Note: the PDK is modified. The flow below ran on IHP SG13G2 with a modified .lib file, in which the cells' delays, pin capacitances and power were randomly rescaled. The results are therefore not those of the original IHP SG13G2. The other PDK files (.lef, .gds, wire RC) are unchanged.

--- src/rtl/stall_ctrl.sv ---
// Pipeline stall/redirect controller: merges RAW hazard stalls with mult/div busy
// tracking, gates PC/IF-ID updates, inserts ID/EX bubbles and counts stalled cycles.
module stall_ctrl (
  input  logic        clk,
  input  logic        rst,
  input  logic        hz_stall,
  input  logic        id_md_use,
  input  logic        md_start,
  input  logic        md_is_div,
  input  logic        br_taken,
  output logic        pcen,
  output logic        br,
  output logic        ifid_en,
  output logic        idex_clr,
  output logic        md_busy,
  output logic [3:0]  md_cnt,
  output logic [15:0] stall_cycles
);

  localparam logic [3:0]  DIV_CYCLES = 4'd10;
  localparam logic [3:0]  MUL_CYCLES = 4'd5;
  localparam logic [15:0] SC_MAX     = 16'hFFFF;

  typedef enum logic {
    IDLE = 1'b0,
    BUSY = 1'b1
  } state_t;

  state_t      state_reg;
  state_t      state_next;
  logic [3:0]  md_cnt_reg;
  logic [3:0]  md_cnt_next;
  logic [15:0] stall_cycles_reg;
  logic [15:0] stall_cycles_next;
  logic        stall;

  always_ff @(posedge clk or negedge rst) begin
    if (!rst) begin
      state_reg        <= IDLE;
      md_cnt_reg       <= 4'd0;
      stall_cycles_reg <= 16'd0;
    end else begin
      state_reg        <= state_next;
      md_cnt_reg       <= md_cnt_next;
      stall_cycles_reg <= stall_cycles_next;
    end
  end

  // A start pulse arriving while BUSY is dropped; the running count is never reloaded.
  always_comb begin
    state_next  = state_reg;
    md_cnt_next = md_cnt_reg;
    case (state_reg)
      IDLE: begin
        md_cnt_next = 4'd0;
        if (md_start) begin
          state_next  = BUSY;
          md_cnt_next = md_is_div ? DIV_CYCLES : MUL_CYCLES;
        end
      end
      BUSY: begin
        if (md_cnt_reg <= 4'd1) begin
          state_next  = IDLE;
          md_cnt_next = 4'd0;
        end else begin
          md_cnt_next = md_cnt_reg - 4'd1;
        end
      end
      default: begin
        state_next  = IDLE;
        md_cnt_next = 4'd0;
      end
    endcase
  end

  assign md_busy = (state_reg == BUSY);

  // md_start is included so the consumer in ID stalls in the very cycle the op enters EX.
  assign stall = hz_stall | (id_md_use & (md_busy | md_start));

  always_comb begin
    stall_cycles_next = stall_cycles_reg;
    if (stall && (stall_cycles_reg != SC_MAX))
      stall_cycles_next = stall_cycles_reg + 16'd1;
  end

  assign pcen         = ~stall;
  assign ifid_en      = ~stall;
  assign idex_clr     = stall;
  assign br           = br_taken & ~stall;
  assign md_cnt       = md_cnt_reg;
  assign stall_cycles = stall_cycles_reg;

endmodule

--- config.mk ---
export PLATFORM = ihp-sg13g2
export DESIGN_NAME = stall_ctrl
export DESIGN_NICKNAME = d
export VERILOG_FILES = /design/src/rtl/stall_ctrl.sv
export SDC_FILE = /design/constraint.sdc
export NUM_CORES = 1
export LEC_CHECK = 0
export BUFFER_PORTS_ARGS = -buffer_cell sg13g2_buf_2
export CORE_AREA = 20 20 83 86
export DETAILED_ROUTE_END_ITERATION = 7
export DIE_AREA = 0 0 103 106
export HOLD_SLACK_MARGIN = 0.06
export LIB_FILES = /design/modified/sg13g2_stdcell_typ_1p20V_25C.lib
export PLACE_DENSITY = 0.76
export REMOVE_ABC_BUFFERS = 1
export SKIP_LAST_GASP = 1
export SYNTH_ARGS = -nofsm -noshare
export SYNTH_HDL_FRONTEND = slang
export SYNTH_SLANG_ARGS = --single-unit
--- constraint.sdc ---
create_clock -name clk -period 2.28 [get_ports clk]
set_input_delay 0.456 -clock clk [delete_from_list [all_inputs] [get_ports clk]]
set_output_delay 0.456 -clock clk [all_outputs]
set_load 0.05 [all_outputs]
--- ihp-sg13g2_excerpts/config.mk ---
# From ihp-sg13g2/config.mk (excerpt)
# A value set with ?= is a default, which the design's own settings replace.
export DONT_USE_CELLS += \
sg13g2_lgcp_1 \
sg13g2_sighold \
sg13g2_slgcp_1 \
sg13g2_dfrbp_2
export IO_PLACER_V ?= Metal2
export IO_PLACER_H ?= Metal3
export CORE_MARGIN ?= 17.5
export PLACE_DENSITY ?= 0.65
export MIN_ROUTING_LAYER    ?= Metal2
export MAX_ROUTING_LAYER    ?= Metal5
--- ihp-sg13g2_excerpts/tech.lef ---
# From ihp-sg13g2/lef/sg13g2_tech.lef (excerpt)
LAYER Metal1
  TYPE ROUTING ;
  DIRECTION HORIZONTAL ;
  PITCH 0.42 ;
  WIDTH 0.16 ;
END Metal1
LAYER Metal2
  TYPE ROUTING ;
  DIRECTION VERTICAL ;
  PITCH 0.48 ;
  WIDTH 0.20 ;
END Metal2
LAYER Metal3
  TYPE ROUTING ;
  DIRECTION HORIZONTAL ;
  PITCH 0.42 ;
  WIDTH 0.20 ;
END Metal3
LAYER Metal4
  TYPE ROUTING ;
  DIRECTION VERTICAL ;
  PITCH 0.48 ;
  WIDTH 0.20 ;
END Metal4
LAYER Metal5
  TYPE ROUTING ;
  DIRECTION HORIZONTAL ;
  PITCH 0.42 ;
  WIDTH 0.20 ;
END Metal5
# From ihp-sg13g2/lef/sg13g2_stdcell.lef (excerpt)
SITE CoreSite
  CLASS CORE ;
  SIZE 0.48 BY 3.78 ;
END CoreSite
--- ihp-sg13g2_excerpts/setRC.tcl ---
# From ihp-sg13g2/setRC.tcl (excerpt)
# kohm/um and pF/um, for estimates until the routed wires are extracted.
set_layer_rc -layer Metal2 -resistance 2.53519E-03 -capacitance 1.69121E-04
set_layer_rc -layer Metal3 -resistance 1.54329E-03 -capacitance 1.82832E-04
set_layer_rc -layer Metal4 -resistance 6.31424E-04 -capacitance 1.66454E-04
set_layer_rc -layer Metal5 -resistance 6.84051E-04 -capacitance 8.57431E-05
set_wire_rc -signal -resistance 2.07259E-03 -capacitance 1.73072E-04
set_wire_rc -clock -resistance 2.48603E-03 -capacitance 1.44812E-04
--- ihp-sg13g2_excerpts/modified/cells.lib ---
/* modified .lib: these are not the original PDK's values */
/* An excerpt, not the whole library; the values are the modified ones that the flow read. Cells:
   for some kinds of gate, the type with the most total area after synthesis. It also covers part of
   the worst setup path after synthesis. Some of that path's arcs have their delay table, with only
   the index points near the path's slews and loads. Further tables are examples, with their first
   few index points only. Other cells, attributes and tables are omitted. */
/* /design/modified/sg13g2_stdcell_typ_1p20V_25C.lib (modified) */
library (sg13g2_stdcell_typ_1p20V_25C) {
  delay_model : table_lookup;
  capacitive_load_unit (1,pf);
  leakage_power_unit : "1pW";
  time_unit : "1ns";
  voltage_unit : "1V";
  nom_voltage : 1.2;
  power_lut_template (POWER_7x7ds1) {
    variable_1 : input_transition_time;
    variable_2 : total_output_net_capacitance;
  }
  lu_table_template (TIMING_DELAY_7x7ds1) {
    variable_1 : input_net_transition;
    variable_2 : total_output_net_capacitance;
  }
  power_lut_template (passive_POWER_7x1ds1) {
    variable_1 : input_transition_time;
  }
  cell (sg13g2_a21oi_1) {
    area : 9.072;
    cell_leakage_power : 186.598;
    pin (Y) {
      direction : "output";
      function : "!((A1*A2)+B1)";
      timing () {
        related_pin : "A1";
        timing_sense : negative_unate;
        timing_type : combinational;
        cell_rise (TIMING_DELAY_7x7ds1) {
          index_1 ("0.0186, 0.0966");
          index_2 ("0.001, 0.0234, 0.039");
          values ( \
            "0.0567613, 0.216231, 0.325171", \
            "0.0879038, 0.255506, 0.364959" \
          );
        }
      }
    }
    pin (A1) {
      direction : "input";
      capacitance : 0.00286322;
      rise_capacitance : 0.00283662;
      fall_capacitance : 0.00288982;
    }
    pin (A2) {
      direction : "input";
      capacitance : 0.00289702;
      rise_capacitance : 0.00294103;
      fall_capacitance : 0.002853;
    }
    pin (B1) {
      direction : "input";
      capacitance : 0.00273438;
      rise_capacitance : 0.00280136;
      fall_capacitance : 0.0026674;
    }
  }
  cell (sg13g2_and2_1) {
    area : 9.072;
    cell_leakage_power : 173.389;
    pin (X) {
      direction : "output";
      function : "(A*B)";
      timing () {
        related_pin : "A";
        timing_sense : positive_unate;
        timing_type : combinational;
        cell_rise (TIMING_DELAY_7x7ds1) {
          index_1 ("0.0186, 0.0966, 0.174");
          index_2 ("0.001, 0.0234, 0.039");
          values ( \
            "0.0835348, 0.170203, 0.225269", \
            "0.124094, 0.211989, 0.266959", \
            "0.15071, 0.239646, 0.2949" \
          );
        }
      }
    }
    pin (A) {
      direction : "input";
      capacitance : 0.00254256;
      rise_capacitance : 0.00254437;
      fall_capacitance : 0.00254074;
    }
    pin (B) {
      direction : "input";
      capacitance : 0.00253612;
      rise_capacitance : 0.0025895;
      fall_capacitance : 0.00248274;
    }
  }
  cell (sg13g2_buf_1) {
    area : 7.2576;
    pin (X) {
      direction : "output";
      function : "A";
      timing () {
        related_pin : "A";
        timing_sense : positive_unate;
        timing_type : combinational;
        cell_rise (TIMING_DELAY_7x7ds1) {
          index_1 ("0.0966, 0.174, 0.3294");
          index_2 ("0.039, 0.0648");
          values ( \
            "0.38575, 0.52938", \
            "0.428686, 0.572558", \
            "0.492372, 0.635594" \
          );
        }
      }
    }
    pin (A) {
      direction : "input";
      capacitance : 0.00230866;
      rise_capacitance : 0.00233858;
      fall_capacitance : 0.00227873;
    }
  }
  cell (sg13g2_buf_8) {
    area : 23.5872;
    cell_leakage_power : 1108.3;
    pin (X) {
      direction : "output";
      function : "A";
    }
    pin (A) {
      direction : "input";
      capacitance : 0.0087371;
      rise_capacitance : 0.00888303;
      fall_capacitance : 0.00859117;
    }
  }
  cell (sg13g2_dfrbpq_1) {
    area : 48.9888;
    cell_leakage_power : 964.875;
    pin (Q) {
      direction : "output";
      function : "IQ";
      timing () {
        related_pin : "CLK";
        timing_sense : non_unate;
        timing_type : rising_edge;
        cell_fall (TIMING_DELAY_7x7ds1) {
          index_1 ("0.0186, 0.0966");
          index_2 ("0.039, 0.0648");
          values ( \
            "0.333911, 0.412177", \
            "0.385796, 0.46402" \
          );
        }
      }
    }
    pin (CLK) {
      direction : "input";
      capacitance : 0.0026312;
      rise_capacitance : 0.00282088;
      fall_capacitance : 0.00240989;
      internal_power () {
        rise_power (passive_POWER_7x1ds1) {
          index_1 ("0.0186, 0.0966");
          values ( \
            "0.0131457, 0.012686" \
          );
        }
      }
    }
    pin (D) {
      direction : "input";
      capacitance : 0.00134864;
      rise_capacitance : 0.00133905;
      fall_capacitance : 0.00135823;
    }
    pin (RESET_B) {
      direction : "input";
      capacitance : 0.00483233;
      rise_capacitance : 0.00484176;
      fall_capacitance : 0.00482446;
    }
    ff (IQ,IQN) {
      clear : "RESET_B'";
      clocked_on : "CLK";
      next_state : "D";
    }
  }
  cell (sg13g2_inv_1) {
    area : 5.4432;
    cell_leakage_power : 71.1936;
    pin (Y) {
      direction : "output";
      function : "!(A)";
    }
    pin (A) {
      direction : "input";
      capacitance : 0.00240866;
      rise_capacitance : 0.00245213;
      fall_capacitance : 0.0023652;
    }
  }
  cell (sg13g2_inv_2) {
    area : 7.2576;
    pin (Y) {
      direction : "output";
      function : "!(A)";
      timing () {
        related_pin : "A";
        timing_sense : negative_unate;
        timing_type : combinational;
        cell_rise (TIMING_DELAY_7x7ds1) {
          index_1 ("0.174, 0.3294");
          index_2 ("0.0468, 0.078, 0.1296");
          values ( \
            "0.216142, 0.284153, 0.385054", \
            "0.286317, 0.372001, 0.489413" \
          );
        }
      }
    }
    pin (A) {
      direction : "input";
      capacitance : 0.0047669;
      rise_capacitance : 0.00485218;
      fall_capacitance : 0.00468161;
    }
  }
  cell (sg13g2_mux2_1) {
    area : 18.144;
    cell_leakage_power : 344.875;
    pin (X) {
      direction : "output";
      function : "(!S*A0)+(S*A1)";
      timing () {
        related_pin : "A0";
        timing_sense : positive_unate;
        timing_type : combinational;
        cell_rise (TIMING_DELAY_7x7ds1) {
          index_1 ("0.0186, 0.0966");
          index_2 ("0.001, 0.0234, 0.039");
          values ( \
            "0.146971, 0.278346, 0.360924", \
            "0.213037, 0.345031, 0.427788" \
          );
        }
      }
      internal_power () {
        related_pin : "S";
        rise_power (POWER_7x7ds1) {
          index_1 ("0.0186, 0.0966");
          index_2 ("0.001, 0.0234, 0.039");
          values ( \
            "0.0108921, 0.0113488, 0.0113818", \
            "0.0107825, 0.0112161, 0.0112862" \
          );
        }
      }
    }
    pin (A0) {
      direction : "input";
      capacitance : 0.00236347;
      rise_capacitance : 0.00239956;
      fall_capacitance : 0.00232737;
    }
    pin (A1) {
      direction : "input";
      capacitance : 0.00245192;
      rise_capacitance : 0.00248787;
      fall_capacitance : 0.00241597;
    }
    pin (S) {
      direction : "input";
      capacitance : 0.00429276;
      rise_capacitance : 0.0043321;
      fall_capacitance : 0.00425343;
    }
  }
  cell (sg13g2_nand2_1) {
    area : 7.2576;
    cell_leakage_power : 92.62;
    pin (Y) {
      direction : "output";
      function : "!(A*B)";
    }
    pin (A) {
      direction : "input";
      capacitance : 0.00213559;
      rise_capacitance : 0.00216645;
      fall_capacitance : 0.00210472;
    }
    pin (B) {
      direction : "input";
      capacitance : 0.00220381;
      rise_capacitance : 0.00229106;
      fall_capacitance : 0.00211655;
    }
  }
  cell (sg13g2_nand2_2) {
    area : 10.8864;
    pin (Y) {
      direction : "output";
      function : "!(A*B)";
      timing () {
        related_pin : "B";
        timing_sense : negative_unate;
        timing_type : combinational;
        cell_fall (TIMING_DELAY_7x7ds1) {
          index_1 ("0.0966, 0.174, 0.3294");
          index_2 ("0.0468, 0.078");
          values ( \
            "0.197377, 0.275339", \
            "0.233975, 0.315469", \
            "0.294061, 0.385337" \
          );
        }
      }
    }
    pin (A) {
      direction : "input";
      capacitance : 0.0041378;
      rise_capacitance : 0.00420632;
      fall_capacitance : 0.00406928;
    }
    pin (B) {
      direction : "input";
      capacitance : 0.00422772;
      rise_capacitance : 0.00440471;
      fall_capacitance : 0.00405072;
    }
  }
  cell (sg13g2_nor4_2) {
    area : 21.7728;
    cell_leakage_power : 371.135;
    pin (Y) {
      direction : "output";
      function : "!(A+B+C+D)";
      timing () {
        related_pin : "A";
        timing_sense : negative_unate;
        timing_type : combinational;
        cell_rise (TIMING_DELAY_7x7ds1) {
          index_1 ("0.0186, 0.0966, 0.174");
          index_2 ("0.001, 0.0468");
          values ( \
            "0.226856, 0.787673", \
            "0.278786, 0.840725", \
            "0.312761, 0.880574" \
          );
        }
      }
    }
    pin (A) {
      direction : "input";
      capacitance : 0.00501023;
      rise_capacitance : 0.00495234;
      fall_capacitance : 0.0050681;
    }
    pin (B) {
      direction : "input";
      capacitance : 0.00497393;
      rise_capacitance : 0.00495883;
      fall_capacitance : 0.00498902;
    }
    pin (C) {
      direction : "input";
      capacitance : 0.00493469;
      rise_capacitance : 0.00495913;
      fall_capacitance : 0.00491025;
    }
    pin (D) {
      direction : "input";
      capacitance : 0.00481455;
      rise_capacitance : 0.00497525;
      fall_capacitance : 0.00465386;
    }
  }
  cell (sg13g2_o21ai_1) {
    area : 9.072;
    cell_leakage_power : 173.497;
    pin (Y) {
      direction : "output";
      function : "!((A1+A2)*B1)";
      timing () {
        related_pin : "A1";
        timing_sense : negative_unate;
        timing_type : combinational;
        cell_rise (TIMING_DELAY_7x7ds1) {
          index_1 ("0.174, 0.3294, 0.6408");
          index_2 ("0.001, 0.0234");
          values ( \
            "0.204991, 0.510777", \
            "0.252324, 0.602138", \
            "0.318712, 0.754259" \
          );
        }
      }
    }
    pin (A1) {
      direction : "input";
      capacitance : 0.00266352;
      rise_capacitance : 0.0027367;
      fall_capacitance : 0.00259035;
    }
    pin (A2) {
      direction : "input";
      capacitance : 0.00263907;
      rise_capacitance : 0.00278676;
      fall_capacitance : 0.00249139;
    }
    pin (B1) {
      direction : "input";
      capacitance : 0.00253561;
      rise_capacitance : 0.0026067;
      fall_capacitance : 0.00246452;
    }
  }
  cell (sg13g2_or4_1) {
    area : 14.5152;
    cell_leakage_power : 132.797;
    pin (X) {
      direction : "output";
      function : "(A+B+C+D)";
      timing () {
        related_pin : "A";
        timing_sense : positive_unate;
        timing_type : combinational;
        cell_rise (TIMING_DELAY_7x7ds1) {
          index_1 ("0.0186, 0.0966, 0.174");
          index_2 ("0.001, 0.0234, 0.039");
          values ( \
            "0.109431, 0.222249, 0.293829", \
            "0.179221, 0.291791, 0.363395", \
            "0.227446, 0.342018, 0.413361" \
          );
        }
      }
    }
    pin (A) {
      direction : "input";
      capacitance : 0.00256197;
      rise_capacitance : 0.00257501;
      fall_capacitance : 0.00254893;
    }
    pin (B) {
      direction : "input";
      capacitance : 0.00247218;
      rise_capacitance : 0.00250693;
      fall_capacitance : 0.00243744;
    }
    pin (C) {
      direction : "input";
      capacitance : 0.00243975;
      rise_capacitance : 0.00249022;
      fall_capacitance : 0.00238929;
    }
    pin (D) {
      direction : "input";
      capacitance : 0.00235847;
      rise_capacitance : 0.0024617;
      fall_capacitance : 0.00225523;
    }
  }
  cell (sg13g2_xnor2_1) {
    area : 14.5152;
    cell_leakage_power : 409.011;
    pin (Y) {
      direction : "output";
      function : "!(A^B)";
      timing () {
        related_pin : "A";
        timing_sense : non_unate;
        timing_type : combinational;
        cell_rise (TIMING_DELAY_7x7ds1) {
          index_1 ("0.0186, 0.0966, 0.174");
          index_2 ("0.001, 0.0234");
          values ( \
            "0.0739787, 0.253524", \
            "0.111435, 0.297273", \
            "0.134704, 0.335059" \
          );
        }
      }
      internal_power () {
        related_pin : "B";
        rise_power (POWER_7x7ds1) {
          index_1 ("0.0186, 0.0966");
          index_2 ("0.001, 0.0234");
          values ( \
            "0.00612509, 0.00609963", \
            "0.00586545, 0.00598684" \
          );
        }
      }
    }
    pin (A) {
      direction : "input";
      capacitance : 0.00517205;
      rise_capacitance : 0.00520258;
      fall_capacitance : 0.00514151;
    }
    pin (B) {
      direction : "input";
      capacitance : 0.00468125;
      rise_capacitance : 0.00470084;
      fall_capacitance : 0.00466165;
    }
  }
}
The following results are with the modified .lib, not the original.
The excerpt's cells in the synthesized netlist --
Cells by type:
- dfrbpq_1 | number 21, area of all instances 1028.8 um2
- xnor2_1 | number 8, area of all instances 116.1 um2
- mux2_1 | number 5, area of all instances 90.7 um2
- o21ai_1 | number 9, area of all instances 81.6 um2
- nand2_1 | number 10, area of all instances 72.6 um2
- nor4_2 | number 3, area of all instances 65.3 um2
- a21oi_1 | number 3, area of all instances 27.2 um2
- and2_1 | number 3, area of all instances 27.2 um2
- inv_1 | number 5, area of all instances 27.2 um2
- buf_8 | number 1, area of all instances 23.6 um2
- or4_1 | number 1, area of all instances 14.5 um2
- nand2_2 | number 1, area of all instances 10.9 um2
- buf_1 | number 1, area of all instances 7.3 um2
- inv_2 | number 1, area of all instances 7.3 um2
- types not in the excerpt (13) | number 31, area of all instances 310.3 um2
- all cells | number 103, area of all instances 1910.6 um2

Cell delays on the worst setup path before layout --
OpenSTA, ideal clock, no wires.
Launch: path kind register to output, clock arrival at the launching flip-flop 0.0000 ns
Arc by arc:
- dfrbpq_1 | pins CLK->Q, edge in and out rise->fall, input slew 0.0000 ns, fanout 5, load capacitance 0.0593 pF, cell delay 0.3832 ns, arrival at the output 0.3832 ns
- o21ai_1 | pins A1->Y, edge in and out fall->rise, input slew 0.2544 ns, fanout 3, load capacitance 0.0103 pF, cell delay 0.3657 ns, arrival at the output 0.7489 ns
- nand2_2 | pins B->Y, edge in and out rise->fall, input slew 0.2840 ns, fanout 6, load capacitance 0.0635 pF, cell delay 0.3238 ns, arrival at the output 1.0727 ns
- inv_2 | pins A->Y, edge in and out fall->rise, input slew 0.2569 ns, fanout 11, load capacitance 0.0829 pF, cell delay 0.3414 ns, arrival at the output 1.4142 ns
- buf_1 | pins A->X, edge in and out rise->rise, input slew 0.2854 ns, fanout 1, load capacitance 0.0500 pF, cell delay 0.5355 ns, arrival at the output 1.9496 ns
At the end point: data arrival time 1.9496 ns, required time 1.8240 ns, path slack -0.1256 ns

The following results are with the modified .lib, not the original.
==> flow_summary.rst <==
.. list-table::
   :header-rows: 1

   * - Metric
     - Value
   * - Number of warning messages in the yosys log
     - 1
   * - Initial Util
     - between 50% and 60%
   * - WL final
     - 3550 um
   * - Crit share post-route
     - around 93%
   * - Count of distinct cell types in the synthesized netlist
     - 27
   * - RSZ-0062 raised after global routing
     - yes
   * - Terminating pin of the worst hold path
     - md_cnt[3]
   * - Combined global-route utilization of all metal layers
     - 4.97%
   * - Antenna cells
     - 0
   * - H-tree level count
     - 2
   * - Metal4 track demand over resource
     - 0%
   * - Setup slack, reg-to-reg
     - approximately 320 ps
   * - Last weighted congestion value of the routability-driven placer
     - about 0.54
   * - Post-CTS clock slew at the launch and capture registers of the worst setup and hold paths
     - roughly 120 ps
   * - Initial antenna violation count
     - 0
   * - Synthesis-to-layout area growth
     - 21.7%
   * - Most frequent standard cell in the layout excluding fill and tap cells
     - sg13g2_buf_2
   * - Minimum clock period after layout
     - roughly 2100 ps
   * - Number of max-fanout violations in the final report
     - 0
   * - Final Worst Setup Slack
     - 161 ps
   * - Residual DRC count
     - 0
   * - Number of flip-flops in the largest register
     - 16
   * - Clock root buffer
     - sg13g2_buf_2
   * - Leading register cell type out of synthesis
     - sg13g2_dfrbpq_1
   * - I/O pin cnt
     - 32
   * - Clock Latency Late Sink
     - 440 ps
   * - DP Area
     - 2200 um^2
   * - Cells after synthesis
     - 103
   * - Power per standard cell area
     - 605 nW/um^2
   * - R2r worst-path depth
     - 4
   * - Maximum resistive drop on vdd
     - 4.18 mV
   * - Congestion Overflow GR
     - 0
   * - Violation count after the first detailed-routing iteration
     - 43
   * - Crit path launch type
     - flop
   * - Type of the worst setup path
     - reg2out
   * - Highest-count cells in the layout ignoring fill and taps
     - sg13g2_buf_2 (37), sg13g2_dfrbpq_1 (20), sg13g2_nand2_1 (10)
   * - Number of stages on the worst hold path
     - 3
   * - Floorplan die area
     - 10,900 um^2
   * - Achievable frequency
     - roughly 0.47 GHz
   * - Vias/cell
     - 5.72
   * - Global routing usage on Metal3
     - 7.67%
   * - Antenna viol nets, final
     - 0
   * - Net total in the final layout
     - 152
   * - Fraction of final layout cells with drive strength greater than 1
     - 32.2%
   * - First-pass GRT wire length
     - 5690 um
   * - Endpoint of the most critical register-to-register path
     - stall_cycles[11]
   * - Quantity of I/O buffers inserted on ports
     - 31
   * - Final-layout worst hold slack
     - 276 ps
   * - Sort of element at the end of the critical path
     - output port
   * - Tap cells
     - 0
   * - Count of final hold-check violations
     - 0
   * - Cells after DPL
     - 138
   * - Final std cells w/o fill
     - 146
   * - CTS tree
     - done
   * - Register bit count reported by yosys
     - 21
   * - Synthesized area divided by synthesized cell count
     - 18.5 um^2
   * - Worst Clk Skew
     - 19.5 ps
   * - Share of synthesized area occupied by flip-flops and latches
     - 53.8%
   * - Critical path arrival
     - 1660 ps
   * - Clock Sink Count
     - 21
   * - Core area
     - 3770 um^2
   * - Placement Setup Slack
     - approximately 49 ps
   * - Number of placement rows
     - 16
   * - Hold path startpoint
     - md_is_div
   * - Hold Buf Count CTS
     - 0
   * - Netlist area before placement
     - around 1900 um^2
   * - Maximum count of clock buffers along a single path
     - 2
   * - Actual transition at the worst max-transition pin
     - 457 ps
   * - Pin count of the biggest net entering global routing
     - 9
   * - R2R Path Start
     - stall_cycles[0]
   * - Via Count
     - 835
   * - Headroom to the max-slew limit
     - 81.8%
   * - Chip height
     - 106 um
   * - Path category of the worst min-delay check
     - in2reg
   * - Highest fanout seen on the critical path
     - 8
   * - Leakage power summed over all cells
     - 191 nW
   * - Required time of the critical path
     - 1820 ps
   * - Metal2 track utilization from global routing
     - 13.0%
   * - Utilization of the core after routing
     - about 62%
   * - Max-cap viol count
     - 0
   * - Die extent in x
     - 103 um
   * - Via count of the first global-routing pass
     - 872
   * - Wirelength per Cell
     - 24.3 um
   * - Global-route layer with the greatest usage
     - Metal2
   * - Count of final max-slew check failures
     - 0
   * - DRT Pass-1 Iters
     - 4
   * - Setup-violating endpoint count in the final report
     - 0
   * - Detailed Place HPWL
     - 2920 um
   * - Result of the run
     - finished, final reports clean
   * - Final design instance area without fill
     - between 2000 and 2500 um^2
   * - TritonCTS Buffers
     - 5
[where the power goes]
group | switching [mW] | total, mW | internal (mW)
logic | 0.305 | 0.439 | 0.134
registers | 0.0611 | 0.826 | 0.765
clock network | 0.0753 | 0.142 | 0.0662
total | 0.441 | 1.41 | 0.966
[how the worst max path moves through the flow]
| stage | slack (ps) | to | cells past startpoint | from |
|---|---|---|---|---|
| 2_1_floorplan | -110 | stall_cycles[11] | 5 | md_busy |
| 3_3_place_gp | 190 | stall_cycles[11] | 7 | md_start |
| 3_5_place_dp | 50 | stall_cycles[11] | 7 | md_start |
| 4_1_cts | 20 | br | 5 | md_busy |
| 5_1_grt | -20 | br | 5 | md_busy |
| 6_report | 160 | br | 5 | md_busy |
[cell type report]
class	count	area, um^2
sequential	21	1030
clock buffer	8	72.6
inverter	6	38.1
fill	209	1450
timing repair buffer	38	377
multi-input combinational	73	807
[timing repair]
item                       in CTS  in global routing
setup buffers                   0                  0
gates resized for setup         1                  7
setup endpoints to repair       1                  4
pin swaps                       0                  1
[worst max-delay path: stages, from the launching register on]
cell and delay, ps:
sg13g2_dfrbpq_2 320, sg13g2_o21ai_1 290, sg13g2_nand2_2 170, sg13g2_inv_4 90, sg13g2_and2_1 160, sg13g2_buf_8 200
[stage by stage]
stage	power, mW	setup TNS, ps
5_1_grt	1.48	-24.3
6_report	1.41	0
4_1_cts	1.41	0
3_5_place_dp	1.28	0
3_3_place_gp	1.27	0
2_1_floorplan	1.14	-362
[metal layers]
layer | wire, um | up-vias
Metal2 | 1930 | 365
Metal3 | 1560 | 12
Metal4 | 55 | 0
Metal5 | 0 | -
Metal1 | - | 458
[logic make-up (layout without fill, tap and decap cells)]
logic type                Yosys count  in the layout  synth area share [%]
AOI/OAI and AO/OA                  13             13                  6.36
xor gates and xnor gates           10             10                  7.60
buffers and inverters               9             52                  3.89
DFF                                21             21                  53.8
muxes                               5              5                  4.75
and+or+nand+nor                    45             45                  23.6
[synth_stat cells, types with 2 or more instances]
| cell | instances | area [um^2] |
|---|---|---|
| sg13g2_nand4_1 | 4 | 43.5 |
| sg13g2_nor4_1 | 3 | 32.7 |
| sg13g2_mux2_1 | 5 | 90.7 |
| sg13g2_o21ai_1 | 9 | 81.6 |
| sg13g2_nor2_1 | 2 | 14.5 |
| sg13g2_nand2_1 | 10 | 72.6 |
| sg13g2_xnor2_1 | 8 | 116 |
| sg13g2_and2_1 | 3 | 27.2 |
| sg13g2_nand2b_1 | 5 | 45.4 |
| sg13g2_nand3_1 | 5 | 45.4 |
| sg13g2_nor4_2 | 3 | 65.3 |
| sg13g2_nor3_1 | 4 | 36.3 |
| sg13g2_xor2_1 | 2 | 29.0 |
| sg13g2_dfrbpq_1 | 21 | 1030 |
| sg13g2_inv_1 | 5 | 27.2 |
| sg13g2_a21oi_1 | 3 | 27.2 |
Power figures use the tool's default switching activity.
